### config.mk
export PLATFORM = ihp-sg13g2
export DESIGN_NAME = control_sequencer_flat
export DESIGN_NICKNAME = d
export VERILOG_FILES = /design/src/rtl/control_sequencer_if.sv /design/src/rtl/control_sequencer.sv /design/src/flat_wrapper.sv
export SDC_FILE = /design/constraint.sdc
export NUM_CORES = 1
export LEC_CHECK = 0
export BUFFER_PORTS_ARGS = -buffer_cell sg13g2_buf_2
export CAP_MARGIN = 20
export CORE_AREA = 20 20 83 86
export CTS_CLUSTER_DIAMETER = 30
export CTS_CLUSTER_SIZE = 8
export DETAILED_ROUTE_END_ITERATION = 6
export DIE_AREA = 0 0 103 106
export SLEW_MARGIN = 20
export SYNTH_ARGS = -nofsm -noshare
export SYNTH_HDL_FRONTEND = slang
export SYNTH_SLANG_ARGS = --single-unit
### constraint.sdc
create_clock -name clk -period 1.9 [get_ports clk]
set_input_delay 0.095 -clock clk [delete_from_list [all_inputs] [get_ports clk]]
set_output_delay 0.095 -clock clk [all_outputs]
set_load 0.03 [all_outputs]
### src/rtl/control_sequencer_if.sv
// Control bundle of the microcoded CPU sequencer: instruction/flag/mode
// inputs toward the sequencer and the decoded control lines back out.
interface control_sequencer_if;
  logic       prog_mode;
  logic [3:0] opcode;
  logic       carry_flag;
  logic       zero_flag;
  logic       mi_n;
  logic       ro_n;
  logic       ii_n;
  logic       io_n;
  logic       ai_n;
  logic       ao_n;
  logic       eo_n;
  logic       bi_n;
  logic       oi_n;
  logic       co_n;
  logic       j_n;
  logic       fi_n;
  logic       ri;
  logic       su;
  logic       ce;
  logic       hlt;
  logic [2:0] step;

  modport master (
    input  prog_mode, opcode, carry_flag, zero_flag,
    output mi_n, ro_n, ii_n, io_n, ai_n, ao_n, eo_n, bi_n, oi_n, co_n, j_n, fi_n,
    output ri, su, ce, hlt, step
  );

  modport slave (
    output prog_mode, opcode, carry_flag, zero_flag,
    input  mi_n, ro_n, ii_n, io_n, ai_n, ao_n, eo_n, bi_n, oi_n, co_n, j_n, fi_n,
    input  ri, su, ce, hlt, step
  );
endinterface

### src/rtl/control_sequencer.sv
// Five-step microinstruction sequencer. A step counter walks T0..T4 and the
// control lines are a purely combinational decode of the current step, the
// live opcode/flags, the halt latch and the run/program switch.
module control_sequencer (
  input  logic                clk,
  input  logic                clr,
  control_sequencer_if.master bus
);

  typedef enum logic [2:0] {
    T0 = 3'd0,
    T1 = 3'd1,
    T2 = 3'd2,
    T3 = 3'd3,
    T4 = 3'd4
  } step_e;

  localparam logic [3:0] OP_LDA = 4'h1;
  localparam logic [3:0] OP_ADD = 4'h2;
  localparam logic [3:0] OP_SUB = 4'h3;
  localparam logic [3:0] OP_STA = 4'h4;
  localparam logic [3:0] OP_LDI = 4'h5;
  localparam logic [3:0] OP_JMP = 4'h6;
  localparam logic [3:0] OP_JC  = 4'h7;
  localparam logic [3:0] OP_JZ  = 4'h8;
  localparam logic [3:0] OP_OUT = 4'hE;
  localparam logic [3:0] OP_HLT = 4'hF;

  step_e step_q, step_d;
  logic  halt_q, halt_d;

  // Internal active-high control strobes, inverted at the port where needed
  logic c_mi, c_ro, c_ii, c_io, c_ai, c_ao, c_eo, c_bi, c_oi, c_co, c_j, c_fi;
  logic c_ri, c_su, c_ce, c_hlt;

  // State register: clr clears step and halt latch without waiting for clk
  always_ff @(posedge clk or posedge clr) begin
    if (clr) begin
      step_q <= T0;
      halt_q <= 1'b0;
    end else begin
      step_q <= step_d;
      halt_q <= halt_d;
    end
  end

  // Next state: halt freezes at T3, program mode parks at T0, else advance
  always_comb begin
    step_d = step_q;
    halt_d = halt_q;
    if (halt_q) begin
      step_d = T3;
    end else if (!bus.prog_mode) begin
      step_d = T0;
    end else begin
      case (step_q)
        T0: step_d = T1;
        T1: step_d = T2;
        T2: begin
          step_d = T3;
          if (bus.opcode == OP_HLT) halt_d = 1'b1;
        end
        T3: step_d = T4;
        T4: step_d = T0;
        default: step_d = T0;
      endcase
    end
  end

  // Control decode; everything idle while clearing, halted or programming
  always_comb begin
    c_mi  = 1'b0;
    c_ro  = 1'b0;
    c_ii  = 1'b0;
    c_io  = 1'b0;
    c_ai  = 1'b0;
    c_ao  = 1'b0;
    c_eo  = 1'b0;
    c_bi  = 1'b0;
    c_oi  = 1'b0;
    c_co  = 1'b0;
    c_j   = 1'b0;
    c_fi  = 1'b0;
    c_ri  = 1'b0;
    c_su  = 1'b0;
    c_ce  = 1'b0;
    c_hlt = 1'b0;
    if (!clr && !halt_q && bus.prog_mode) begin
      case (step_q)
        T0: begin
          c_co = 1'b1;
          c_mi = 1'b1;
        end
        T1: begin
          c_ro = 1'b1;
          c_ii = 1'b1;
          c_ce = 1'b1;
        end
        T2: begin
          case (bus.opcode)
            OP_LDA, OP_ADD, OP_SUB, OP_STA: begin
              c_io = 1'b1;
              c_mi = 1'b1;
            end
            OP_LDI: begin
              c_io = 1'b1;
              c_ai = 1'b1;
            end
            OP_JMP: begin
              c_io = 1'b1;
              c_j  = 1'b1;
            end
            OP_JC: begin
              c_io = bus.carry_flag;
              c_j  = bus.carry_flag;
            end
            OP_JZ: begin
              c_io = bus.zero_flag;
              c_j  = bus.zero_flag;
            end
            OP_OUT: begin
              c_ao = 1'b1;
              c_oi = 1'b1;
            end
            OP_HLT: c_hlt = 1'b1;
            default: ;
          endcase
        end
        T3: begin
          case (bus.opcode)
            OP_LDA: begin
              c_ro = 1'b1;
              c_ai = 1'b1;
            end
            OP_ADD, OP_SUB: begin
              c_ro = 1'b1;
              c_bi = 1'b1;
            end
            OP_STA: begin
              c_ao = 1'b1;
              c_ri = 1'b1;
            end
            default: ;
          endcase
        end
        T4: begin
          if (bus.opcode == OP_ADD || bus.opcode == OP_SUB) begin
            c_eo = 1'b1;
            c_ai = 1'b1;
            c_fi = 1'b1;
            c_su = (bus.opcode == OP_SUB);
          end
        end
        default: ;
      endcase
    end
  end

  assign bus.mi_n = ~c_mi;
  assign bus.ro_n = ~c_ro;
  assign bus.ii_n = ~c_ii;
  assign bus.io_n = ~c_io;
  assign bus.ai_n = ~c_ai;
  assign bus.ao_n = ~c_ao;
  assign bus.eo_n = ~c_eo;
  assign bus.bi_n = ~c_bi;
  assign bus.oi_n = ~c_oi;
  assign bus.co_n = ~c_co;
  assign bus.j_n  = ~c_j;
  assign bus.fi_n = ~c_fi;
  assign bus.ri   = c_ri;
  assign bus.su   = c_su;
  assign bus.ce   = c_ce;
  assign bus.hlt  = halt_q | c_hlt;
  assign bus.step = step_q;

endmodule

### src/flat_wrapper.sv
// flat-port wrapper written by rule: the top's interface ports become plain ports
module control_sequencer_flat 
  (clk, clr, bus_prog_mode, bus_opcode, bus_carry_flag, bus_zero_flag, bus_mi_n, bus_ro_n, bus_ii_n, bus_io_n, bus_ai_n, bus_ao_n, bus_eo_n, bus_bi_n, bus_oi_n, bus_co_n, bus_j_n, bus_fi_n, bus_ri, bus_su, bus_ce, bus_hlt, bus_step);
  control_sequencer_if bus_i ();
  input  logic clk;
  input  logic clr;
  input wire logic [$bits(bus_i.prog_mode)-1:0] bus_prog_mode;
  input wire logic [$bits(bus_i.opcode)-1:0] bus_opcode;
  input wire logic [$bits(bus_i.carry_flag)-1:0] bus_carry_flag;
  input wire logic [$bits(bus_i.zero_flag)-1:0] bus_zero_flag;
  output wire logic [$bits(bus_i.mi_n)-1:0] bus_mi_n;
  output wire logic [$bits(bus_i.ro_n)-1:0] bus_ro_n;
  output wire logic [$bits(bus_i.ii_n)-1:0] bus_ii_n;
  output wire logic [$bits(bus_i.io_n)-1:0] bus_io_n;
  output wire logic [$bits(bus_i.ai_n)-1:0] bus_ai_n;
  output wire logic [$bits(bus_i.ao_n)-1:0] bus_ao_n;
  output wire logic [$bits(bus_i.eo_n)-1:0] bus_eo_n;
  output wire logic [$bits(bus_i.bi_n)-1:0] bus_bi_n;
  output wire logic [$bits(bus_i.oi_n)-1:0] bus_oi_n;
  output wire logic [$bits(bus_i.co_n)-1:0] bus_co_n;
  output wire logic [$bits(bus_i.j_n)-1:0] bus_j_n;
  output wire logic [$bits(bus_i.fi_n)-1:0] bus_fi_n;
  output wire logic [$bits(bus_i.ri)-1:0] bus_ri;
  output wire logic [$bits(bus_i.su)-1:0] bus_su;
  output wire logic [$bits(bus_i.ce)-1:0] bus_ce;
  output wire logic [$bits(bus_i.hlt)-1:0] bus_hlt;
  output wire logic [$bits(bus_i.step)-1:0] bus_step;
  assign bus_i.prog_mode = bus_prog_mode;
  assign bus_i.opcode = bus_opcode;
  assign bus_i.carry_flag = bus_carry_flag;
  assign bus_i.zero_flag = bus_zero_flag;
  assign bus_mi_n = bus_i.mi_n;
  assign bus_ro_n = bus_i.ro_n;
  assign bus_ii_n = bus_i.ii_n;
  assign bus_io_n = bus_i.io_n;
  assign bus_ai_n = bus_i.ai_n;
  assign bus_ao_n = bus_i.ao_n;
  assign bus_eo_n = bus_i.eo_n;
  assign bus_bi_n = bus_i.bi_n;
  assign bus_oi_n = bus_i.oi_n;
  assign bus_co_n = bus_i.co_n;
  assign bus_j_n = bus_i.j_n;
  assign bus_fi_n = bus_i.fi_n;
  assign bus_ri = bus_i.ri;
  assign bus_su = bus_i.su;
  assign bus_ce = bus_i.ce;
  assign bus_hlt = bus_i.hlt;
  assign bus_step = bus_i.step;
  control_sequencer u_core (.clk(clk), .clr(clr), .bus(bus_i));
endmodule
=== Word-level counts from Yosys, hierarchy flattened ===
Cells that the tools add are included.

* Flip-flop bits (word level): 4
* Bits of input ports: 9
* Output and inout port bits: 19

* Eq/ne operators: 14
* Multiplexer cells: 45
* Bitwise gates (word level): 12
* Reductions and logical operators: 10

{| class="wikitable"
|+ Operator list
! kind !! count
|-
| 1-bit 2-to-1 mux || 36
|-
| 4-bit by 3-bit equality test with 1-bit output (second input constant) || 4
|-
| 4-bit equality test (second input constant) || 3
|-
| 3-bit one-hot mux with 4 select lines || 1
|-
| 1-bit NOT || 11
|-
| 1-bit one-hot mux with 3 select lines || 3
|-
| 4-bit by 2-bit equality test with 1-bit output (second input constant) || 2
|-
| 3-bit by 2-bit equality test with 1-bit output (second input constant) || 2
|-
| 3-bit 2-to-1 mux || 2
|-
| 1-bit one-hot mux with 2 select lines || 3
|-
| 6-bit OR reduction || 1
|-
| 4-bit by 1-bit equality test with 1-bit output (second input constant) || 1
|-
| 4-bit OR reduction || 1
|-
| 3-bit by 1-bit equality test with 1-bit output (second input constant) || 1
|-
| 3-bit equality test (second input constant) || 1
|-
| 3-bit logical NOT || 1
|-
| 3-bit OR reduction || 1
|-
| 1-bit logical AND || 2
|-
| 1-bit logical NOT || 2
|-
| 2-bit OR reduction || 1
|-
| 1-bit logical OR || 1
|-
| 1-bit bitwise OR || 1
|}

=== Logic depth before layout (Yosys ltp) ===
Gate-level depths: netlist of the first run.

* Depth in word-level cells: 6
* Mapped depth: 5
* Mapped depth without buffers: 3

=== Worst setup path before layout of the first run ===
Ideal clock, no wire load.

* Path kind: register -> output
* From: reg u_core.step_q[2] (netlist: u_core.bus.step[2])
* To: out bus_fi_n
* Data arrival time: 1.058 ns
* Setup slack: 0.747 ns
* Stages on the path, launching flop included: 5
* Cell sequence: dfrbpq_1 nor2b_1 nand3_1 nand3b_1 buf_1

* Word-level cells in the longest chain between the ends: 4

{| class="wikitable"
|+ RTL lines
! what !! line !! text
|-
| start, declared || control_sequencer.sv:29 || <nowiki>step_e step_q, step_d;</nowiki>
|-
| start signal, assigned || control_sequencer.sv:42 || <nowiki>step_q <= step_d;</nowiki>
|-
| 3-bit equality test || -- ||
|-
| 1-bit 2-to-1 mux (2 in a row) || -- ||
|-
| 1-bit NOT || -- ||
|-
| end, declared || flat_wrapper.sv:22 || <nowiki>output wire logic [$bits(bus_i.fi_n)-1:0] bus_fi_n;</nowiki>
|}

Every way passes these cells.

=== Worst setup path after layout of the first run ===
* From: reg u_core.step_q[0] (netlist: u_core.bus.step[0])
* To: out bus_ao_n

* Word-level cells in the longest chain between the ends: 4

{| class="wikitable"
|+ RTL lines
! what !! line !! text
|-
| 3-bit by 2-bit equality test with 1-bit output || control_sequencer.sv:89 || <nowiki>case (step_q)</nowiki>
|-
| 1-bit one-hot mux with 2 select lines * || control_sequencer.sv:89 ||
|-
| 1-bit 2-to-1 mux * || control_sequencer.sv:88 || <nowiki>if (!clr && !halt_q && bus.prog_mode) begin</nowiki>
|-
| 1-bit NOT * || control_sequencer.sv:164 || <nowiki>assign bus.ao_n = ~c_ao;</nowiki>
|-
| end, declared || flat_wrapper.sv:16 || <nowiki>output wire logic [$bits(bus_i.ao_n)-1:0] bus_ao_n;</nowiki>
|}

Mark *: on every way between the ends. The rest lies on a longest branch, timed or not.

==> flow_metrics.env, run 1 <==
export IMPL_dr_total_vias=593
export IMPL_cts_resized=0
export IMPL_antenna_found_initial=0
export IMPL_fmax_mhz=877
export IMPL_place_ws_ns=0.920
export IMPL_max_vdd_ir_drop_v=0.00288
export IMPL_yosys_warnings=1
export IMPL_gp_congestion=0.531
export IMPL_setup_ws_ns=0.760
export IMPL_clk_latency_ns=0.13
export IMPL_postSynthCellCount=70
export IMPL_grt_overflow_total=0
export IMPL_p_leak_nw=163
export IMPL_first_iter_violations=28
export IMPL_ys_seq_elements=4
export IMPL_start_kind="flip-flop"
export IMPL_synth_simple_area_share_pct=49.3
export IMPL_hpwl_um=2090
export IMPL_diodes=0
export IMPL_start_util_pct=23.3
export IMPL_placedCellCount=99
export IMPL_clkSlewWorstSetupHoldPaths_ns=0.03
export IMPL_cts_hold_buf=0
export IMPL_taps=0
export IMPL_setup_viol=0
export IMPL_cts_buffers=3
export IMPL_worstHoldPathType="in -> reg"
export IMPL_r2r_cells=3
export IMPL_grt_pass1_wl_um=3750
export IMPL_drc=0
export IMPL_pin_count=28
export IMPL_root_buffer="buf_2"
export IMPL_avgViaCountPerCell=5.81
export IMPL_synthMuxAreaShare_pct=4.12
export IMPL_port_buffers=27
export IMPL_powerDensity_nw_per_um2=434
export IMPL_synthXorXnorAreaFrac_pct=3.30
export IMPL_synth_fp_nets=79
export IMPL_wire_per_inst_um=23.5
export IMPL_worstPathArrival_ns=1.05
export IMPL_slew_violations=0
export IMPL_wl_um=2390
export IMPL_grt_max_degree=8
export IMPL_drive_above_1_share_pct=32.4
export IMPL_critPathKind="reg -> out"
export IMPL_final_area_um2=1140
export IMPL_synth_cell_types=26
export IMPL_final_nets=113
export IMPL_cap_violations=0
export IMPL_final_cells=102
export IMPL_grt_pass1_vias=608
export IMPL_yosysSeqAreaShare_pct=22.3
export IMPL_synth_avg_cell_area_um2=12.6
export IMPL_placed_area_um2=1120
export IMPL_rsz0062_at_grt="false"
export IMPL_synth_compound_area_share_pct=11.5
export IMPL_synth_comb_area_leader="simple AND/OR/NAND/NOR gates"
export IMPL_cts_sinks=4
export IMPL_outcome="finished clean"
export IMPL_hold_viol=0
export IMPL_grt_total_usage_pct=3.08
export IMPL_worstSetupEndpointType="output pin"
export IMPL_clock_skew_ns=0.00293
export IMPL_hold_depth=2
export IMPL_firstDrtPassIters=4
export IMPL_die_area_um2=10900
export IMPL_cts_setup_buffers=0
export IMPL_setup_tns_ns=0
export IMPL_cts_tree="built"
export IMPL_syn_area_um2=880
export IMPL_drv_fanout=0
export IMPL_min_period_ns=1.14
export IMPL_ant_nets=0
export IMPL_coreArea_um2=3770
export IMPL_crit_path_max_fanout=7
export IMPL_area_delta_synth_final_pct=30.1
export IMPL_tightest_slew_ns=0.180
export IMPL_max_slew_margin_pct=92.8
export IMPL_num_rows=16
export IMPL_fp_dieW_um=103
export IMPL_critPathRequiredTime_ns=1.80
export IMPL_finalCritPeriodShare_pct=60.0
export IMPL_die_h_um=106
export IMPL_cts_max_path_buffers=2
export IMPL_h_tree_depth=1
## cell families after synthesis
group,Yosys count
flops,4
buf+inv,10
xor+xnor,2
mux,2
simple gates,43
compound gates,9
## registers in the layout, indices dropped and copies added, names as in the netlist
| register | flops |
|---|---|
| u_core.bus.step | 3 |
| u_core.halt_q | 1 |
## where the power goes
part | switching, W | internal (W) | total (W)
clock network | 0.0000202 | 0.0000308 | 0.0000512
logic | 0.000156 | 0.000102 | 0.000258
registers | 0.0000258 | 0.000162 | 0.000188
total | 0.000202 | 0.000295 | 0.000497
## layer usage
metal | routed length, um | up-vias | GRT usage [%]
Metal5 | 0 | - | 0
Metal4 | 3 | 0 | 0
Metal3 | 1100 | 2 | 4.84
Metal2 | 1290 | 273 | 7.95
Metal1 | - | 318 | -
## worst max-delay path, cell delays in order, from the launching register on
cell	delay, ns
dfrbpq_1	0.19
buf_1	0.16
inv_1	0.13
mux2_1	0.16
nand4_1	0.12
buf_2	0.14
## area by class of cell
type                       instances  area (um2)
inverter                           6        32.7
sequential                         4         196
clock buffer                       3        27.2
timing repair buffer              33         288
multi-input combinational         56         601
fill                             287        2630
## placed cells by master (no fill, tap or decap), types with 4 or more instances in the layout
cell and n:
inv_1 6, nor2b_1 4, buf_2 30, a21o_1 5, dfrbpq_1 4, nor2_1 4, buf_1 6, nand4_1 7
nor3_1 5
## synthesized netlist by cell type
cell type	n	area, um2
a21o_1	5	63.5
xor2_1	2	29.0
nor2_2	1	10.9
and2_1	3	27.2
nor2_1	4	29.0
buf_1	1	7.26
nor3_1	5	45.4
a22oi_1	1	10.8
or4_1	2	29.0
nor4_2	1	21.8
nand2b_1	1	9.07
or3_1	1	12.7
buf_4	3	43.5
nand3_1	3	27.2
dfrbpq_1	4	196
nor2b_1	4	36.3
mux2_1	2	36.3
nand2_1	3	21.8
nor4_1	2	21.8
or2_1	3	27.2
o21ai_1	2	18.1
inv_1	6	32.7
a21oi_1	1	9.07
nand4_1	7	76.2
nand3b_1	2	25.4
nor2b_2	1	12.7
## path summary, 6_finish.rpt
path | startpoint | end | slack, ns
worst min-delay path | bus_prog_mode | u_core.bus.step[0] | 0.19
max in group asynchronous | clr | u_core.bus.step[1] | 1.60
worst max-delay path | u_core.bus.step[0] | bus_ao_n | 0.76
worst min register to register | u_core.halt_q | u_core.bus.step[2] | 0.37
worst max register to register | u_core.bus.step[1] | u_core.halt_q | 1.09
min in group asynchronous | clr | u_core.bus.step[0] | 0.28
## through the flow
stage / hold WS [ns] / utilization (%) / total power, W
floorplan: 0.220 / - / 0.000371
global placement: 0.332 / 29.6 / 0.000449
detailed placement: 0.335 / 29.6 / 0.000450
CTS: 0.196 / 30.3 / 0.000501
global route: 0.192 / 30.3 / 0.000528
finish: 0.191 / 30.3 / 0.000497
No activity file was read; power rests on OpenSTA's default activity.
==> inputs of run 2 (changes only) <==
==> constraint.sdc (replaced) <==
create_clock -name clk -period 1 [get_ports clk]
set_input_delay 0.05 -clock clk [delete_from_list [all_inputs] [get_ports clk]]
set_output_delay 0.05 -clock clk [all_outputs]
set_load 0.03 [all_outputs]
==> flow_metrics.env, run 2 (synthesized netlist as in run 1, its figures left out) <==
export IMPL_outcome="complete, but fails checks"
export IMPL_violations="setup timing"
export IMPL_critPathKind="reg -> out"
export IMPL_max_slew_margin_pct=92.8
export IMPL_grt_pass1_wl_um=3920
export IMPL_p_leak_nw=162
export IMPL_grt_total_usage_pct=3.44
export IMPL_critPathRequiredTime_ns=0.95
export IMPL_coreArea_um2=3770
export IMPL_final_common_cell="buf_2"
export IMPL_clkSlewWorstSetupHoldPaths_ns=0.03
export IMPL_first_iter_violations=64
export IMPL_cts_sinks=4
export IMPL_multi_input_area_um2=615
export IMPL_diodes=0
export IMPL_pin_count=28
export IMPL_port_buffers=27
export IMPL_fmax_mhz=987
export IMPL_placedCellCount=100
export IMPL_cts_tree="built"
export IMPL_hold_viol=0
export IMPL_root_buffer="buf_2"
export IMPL_h_tree_depth=1
export IMPL_final_area_um2=1280
export IMPL_drc=0
export IMPL_placed_area_um2=1140
export IMPL_seqCellArea_um2=201
export IMPL_max_stage_delay_ns=0.18
export IMPL_fp_dieW_um=103
export IMPL_clock_skew_ns=0.00517
export IMPL_cts_buffers=3
export IMPL_final_cells=114
export IMPL_worstSetupEndpointType="output pin"
export IMPL_slew_violations=0
export IMPL_start_kind="flip-flop"
export IMPL_ant_nets=0
export IMPL_drv_fanout=0
export IMPL_grt_overflow_total=0
export IMPL_die_area_um2=10900
export IMPL_worstPathArrival_ns=0.96
export IMPL_area_delta_synth_final_pct=45.8
export IMPL_dr_total_vias=668
export IMPL_rsz0062_at_grt="true"
export IMPL_cap_violations=0
export IMPL_mostFrequentLayoutCells="buf_2 (30), buf_1 (15), nand4_1 (7)"
export IMPL_fill_cells=251
export IMPL_wl_um=2650
export IMPL_setup_ws_ns=-0.0133
export IMPL_cts_max_path_buffers=2
export IMPL_cp_slowest_cell="dfrbpq_2"
export IMPL_groute_layer_metal2_usage_pct=9.61
export IMPL_metal4_usage_pct=0
export IMPL_final_nets=124
export IMPL_min_period_ns=1.01
export IMPL_num_rows=16
export IMPL_grt_pass1_vias=626
export IMPL_largest_reg_flops=3
export IMPL_worstHoldPathType="in -> reg"
export IMPL_crit_buf_inv=3
export IMPL_firstDrtPassIters=4
export IMPL_die_h_um=106
export IMPL_cp_top_family="buffers and inverters"
export IMPL_setup_tns_ns=-0.0133
export IMPL_grtUsagemetal3_pct=4.87
export IMPL_cp_cell_sequence="nand3b_1, buf_1, buf_2, nor3_2, a21o_1, buf_8"
export IMPL_clk_latency_ns=0.14
export IMPL_hpwl_um=2150
export IMPL_tightest_slew_ns=0.181
export IMPL_drive_above_1_share_pct=36.0
export IMPL_top_usage_layer="Metal2"
export IMPL_gp_congestion=0.498
export IMPL_cts_hold_buf=0
export IMPL_taps=0
export IMPL_grt_max_degree=9
export IMPL_finalCritPeriodShare_pct=101
export IMPL_crit_path_max_fanout=3
export IMPL_max_vdd_ir_drop_v=0.00552
export IMPL_powerDensity_nw_per_um2=837
export IMPL_antenna_found_initial=0
export IMPL_start_util_pct=23.3
export IMPL_setup_viol=1
export IMPL_wire_per_inst_um=23.2
export IMPL_avgViaCountPerCell=5.86
==> run 2: cell types whose count changed in the layout (fill, tap and decap cells not counted) <==
cell / before / now
nor3_2: 0 / 2
buf_8: 0 / 1
dfrbpq_2: 0 / 3
nor3_1: 5 / 3
buf_1: 6 / 15
buf_4: 0 / 2
dfrbpq_1: 4 / 1
==> run 2: layout make-up <==
cell class | instances | area share, %
clock buffer | 4 | 2.69
inverter | 6 | 2.55
multi-input combinational | 56 | 47.9
sequential | 4 | 15.7
timing repair buffer | 44 | 31.1
==> run 2: through the flow <==
stage          total power [W]  util [%]  hold slack, ns  setup WS (ns)
5_1_grt                0.00114      34.0           0.131        -0.0737
3_3_place_gp          0.000872      30.1           0.285          0.137
6_report               0.00107      34.0           0.139        -0.0133
3_5_place_dp          0.000869      30.1           0.287          0.105
4_1_cts                0.00101      32.3           0.138        -0.0184
2_1_floorplan         0.000715         -           0.175        -0.0147
==> run 2: routing by layer <==
metal / up-vias / wire, um
Metal4: 0 / 147
Metal3: 23 / 1150
Metal5: - / 0
Metal1: 341 / -
Metal2: 304 / 1360
==> run 2: final timing paths <==
path / slack (ns) / from / cells after the start / endpoint
worst max-delay path: -0.01 / u_core.bus.step[2] / 6 / bus_hlt
worst min-delay path: 0.14 / bus_prog_mode / 2 / u_core.bus.step[0]
worst max register to register: 0.14 / u_core.bus.step[2] / 6 / u_core.bus.step[2]
worst min register to register: 0.39 / u_core.halt_q / 2 / u_core.bus.step[2]
max in group asynchronous: 0.75 / clr / 2 / u_core.bus.step[2]
min in group asynchronous: 0.22 / clr / 2 / u_core.bus.step[0]
==> run 2: where the power goes <==
group | internal (W) | switching, W
Combinational | 0.000271 | 0.000335
Sequential | 0.000317 | 0.0000388
Clock | 0.0000697 | 0.0000412
Total | 0.000658 | 0.000415
==> run 2: timing repair <==
action / 4_1_cts / 5_1_grt
endpoints found under the hold margin: 0 / 0
setup buffers: 6 / 4
endpoints found under the setup margin: 2 / 12
gates resized for setup: 1 / 7
cloned: 0 / 0
pin swaps: 3 / 6
==> inputs of run 3 (changes only) <==
--- a/config.mk
+++ b/config.mk
@@ -12,6 +12,7 @@
 export CTS_CLUSTER_SIZE = 8
 export DETAILED_ROUTE_END_ITERATION = 6
 export DIE_AREA = 0 0 103 106
+export REMOVE_ABC_BUFFERS = 1
 export SLEW_MARGIN = 20
 export SYNTH_ARGS = -nofsm -noshare
 export SYNTH_HDL_FRONTEND = slang
==> flow_metrics.env, run 3 (synthesized netlist as in run 1, its figures left out) <==
export IMPL_placedCellCount=100
export IMPL_clock_skew_ns=0.00459
export IMPL_setup_ws_ns=0.000206
export IMPL_ant_nets=0
export IMPL_r2r_start="u_core.bus.step[2]"
export IMPL_holdCritStartpoint="bus_prog_mode"
export IMPL_placed_area_um2=1120
export IMPL_clkSlewWorstSetupHoldPaths_ns=0.03
export IMPL_mostFrequentLayoutCells="buf_2 (31), buf_1 (9), nand4_1 (7)"
export IMPL_wire_per_inst_um=24.0
export IMPL_avgViaCountPerCell=5.78
export IMPL_r2r_slack_ns=0.22
export IMPL_antenna_found_initial=0
export IMPL_metal4_length_um=44
export IMPL_die_area_um2=10900
export IMPL_worstSetupEndpointType="output pin"
export IMPL_port_buffers=27
export IMPL_final_cells=107
export IMPL_route_metal3_wl_um=1210
export IMPL_hpwl_um=2150
export IMPL_min_period_ns=1.00
export IMPL_root_buffer="buf_2"
export IMPL_crit_start="u_core.bus.step[2]"
export IMPL_cts_sinks=4
export IMPL_taps=0
export IMPL_cp_top_family="simple AND/OR/NAND/NOR gates"
export IMPL_outcome="finished clean"
export IMPL_final_nets=118
export IMPL_largest_reg_flops=3
export IMPL_final_common_cell="buf_2"
export IMPL_highest_layer="Metal4"
export IMPL_die_h_um=106
export IMPL_slew_violations=0
export IMPL_cp_slowest_cell="dfrbpq_2"
export IMPL_max_stage_delay_ns=0.20
export IMPL_fp_dieW_um=103
export IMPL_worstPathArrival_ns=0.95
export IMPL_clk_latency_ns=0.14
export IMPL_grt_pass1_vias=609
export IMPL_num_rows=16
export IMPL_setup_tns_ns=0
export IMPL_wl_metal2_um=1310
export IMPL_tightest_slew_ns=0.189
export IMPL_start_kind="flip-flop"
export IMPL_grt_total_usage_pct=3.23
export IMPL_fmax_mhz=1000
export IMPL_drive_above_1_share_pct=39.3
export IMPL_critPathRequiredTime_ns=0.95
export IMPL_gp_congestion=0.519
export IMPL_crit_buf_inv=1
export IMPL_pin_count=28
export IMPL_cts_max_path_buffers=2
export IMPL_critPathKind="reg -> out"
export IMPL_drv_fanout=0
export IMPL_drc=0
export IMPL_coreArea_um2=3770
export IMPL_powerDensity_nw_per_um2=838
export IMPL_worstHoldPathType="in -> reg"
export IMPL_cts_buffers=3
export IMPL_max_vdd_ir_drop_v=0.0103
export IMPL_final_area_um2=1210
export IMPL_setup_viol=0
export IMPL_fill_cells=270
export IMPL_h_tree_depth=1
export IMPL_cp_cell_sequence="nand3b_1, nor4_2, nand4_1, buf_2"
export IMPL_place_ws_ns=0.111
export IMPL_cap_violations=0
export IMPL_grt_overflow_total=0
export IMPL_cts_tree="built"
export IMPL_first_iter_violations=64
export IMPL_diodes=0
export IMPL_start_util_pct=23.3
export IMPL_grt_pass1_wl_um=3790
export IMPL_area_delta_synth_final_pct=37.5
export IMPL_dr_total_vias=618
export IMPL_hold_viol=0
export IMPL_whs_ns=0.151
export IMPL_crit_path_max_fanout=4
export IMPL_p_leak_nw=163
export IMPL_grt_max_degree=9
export IMPL_firstDrtPassIters=4
export IMPL_wl_um=2570
export IMPL_rsz0062_at_grt="true"
export IMPL_cts_hold_buf=0
export IMPL_max_slew_margin_pct=92.5
export IMPL_finalCritPeriodShare_pct=100
[run 3: changes by cell type in the layout (fill, tap and decap cells not counted)]
| cell | previous run | this run |
|---|---|---|
| buf_1 | 15 | 9 |
| inv_1 | 6 | 4 |
| inv_2 | 0 | 2 |
| buf_2 | 30 | 31 |
| buf_4 | 2 | 1 |
| buf_8 | 1 | 0 |
| nor2_1 | 4 | 3 |
| nor2_2 | 1 | 2 |
| nor3_1 | 3 | 4 |
| nor3_2 | 2 | 1 |
[run 3: cell type report]
class	instances	area [um2]	share of cell area, %
repair buffers	38	334	27.6
inverters	6	36.3	3.00
multi-input cells	56	611	50.5
flip-flops and latches	4	201	16.6
clock buffers	3	27.2	2.25
[run 3: final timing paths]
path                                      end  cells after the start
min in group asynchronous  u_core.bus.step[2]                      2
max reg2reg                     u_core.halt_q                      4
max                                  bus_io_n                      4
min                        u_core.bus.step[0]                      2
min reg2reg                u_core.bus.step[2]                      2
max in group asynchronous  u_core.bus.step[1]                      2
[run 3: repair_timing]
action                                  in CTS  in global routing
pin swaps                                    3                  7
gates resized for setup                      4                  5
setup buffers                                1                  3
endpoints found under the setup margin       3                  9
[run 3: worst register-to-register path: stages, from the launching register on]
cell and delay [ns]:
dfrbpq_2 0.20, nand3b_1 0.15, buf_1 0.12, nor3_2 0.10, or2_1 0.09
[run 3: metrics by stage]
stage               utilization, %  total power [W]
finish                        32.1          0.00101
global route                  32.1          0.00108
CTS                           31.1         0.000981
detailed placement            29.8         0.000860
global placement              29.8         0.000857
floorplan                        -         0.000677
[run 3: report_power, final]
part | switching [W] | internal (W)
logic | 0.000316 | 0.000228
clock network | 0.0000402 | 0.0000585
registers | 0.0000547 | 0.000317
[run 3: layer usage]
metal	GRT usage, %	up-vias
Metal1	-	331
Metal2	8.32	276
Metal3	5.07	11
Metal4	0	0
Metal5	0	-
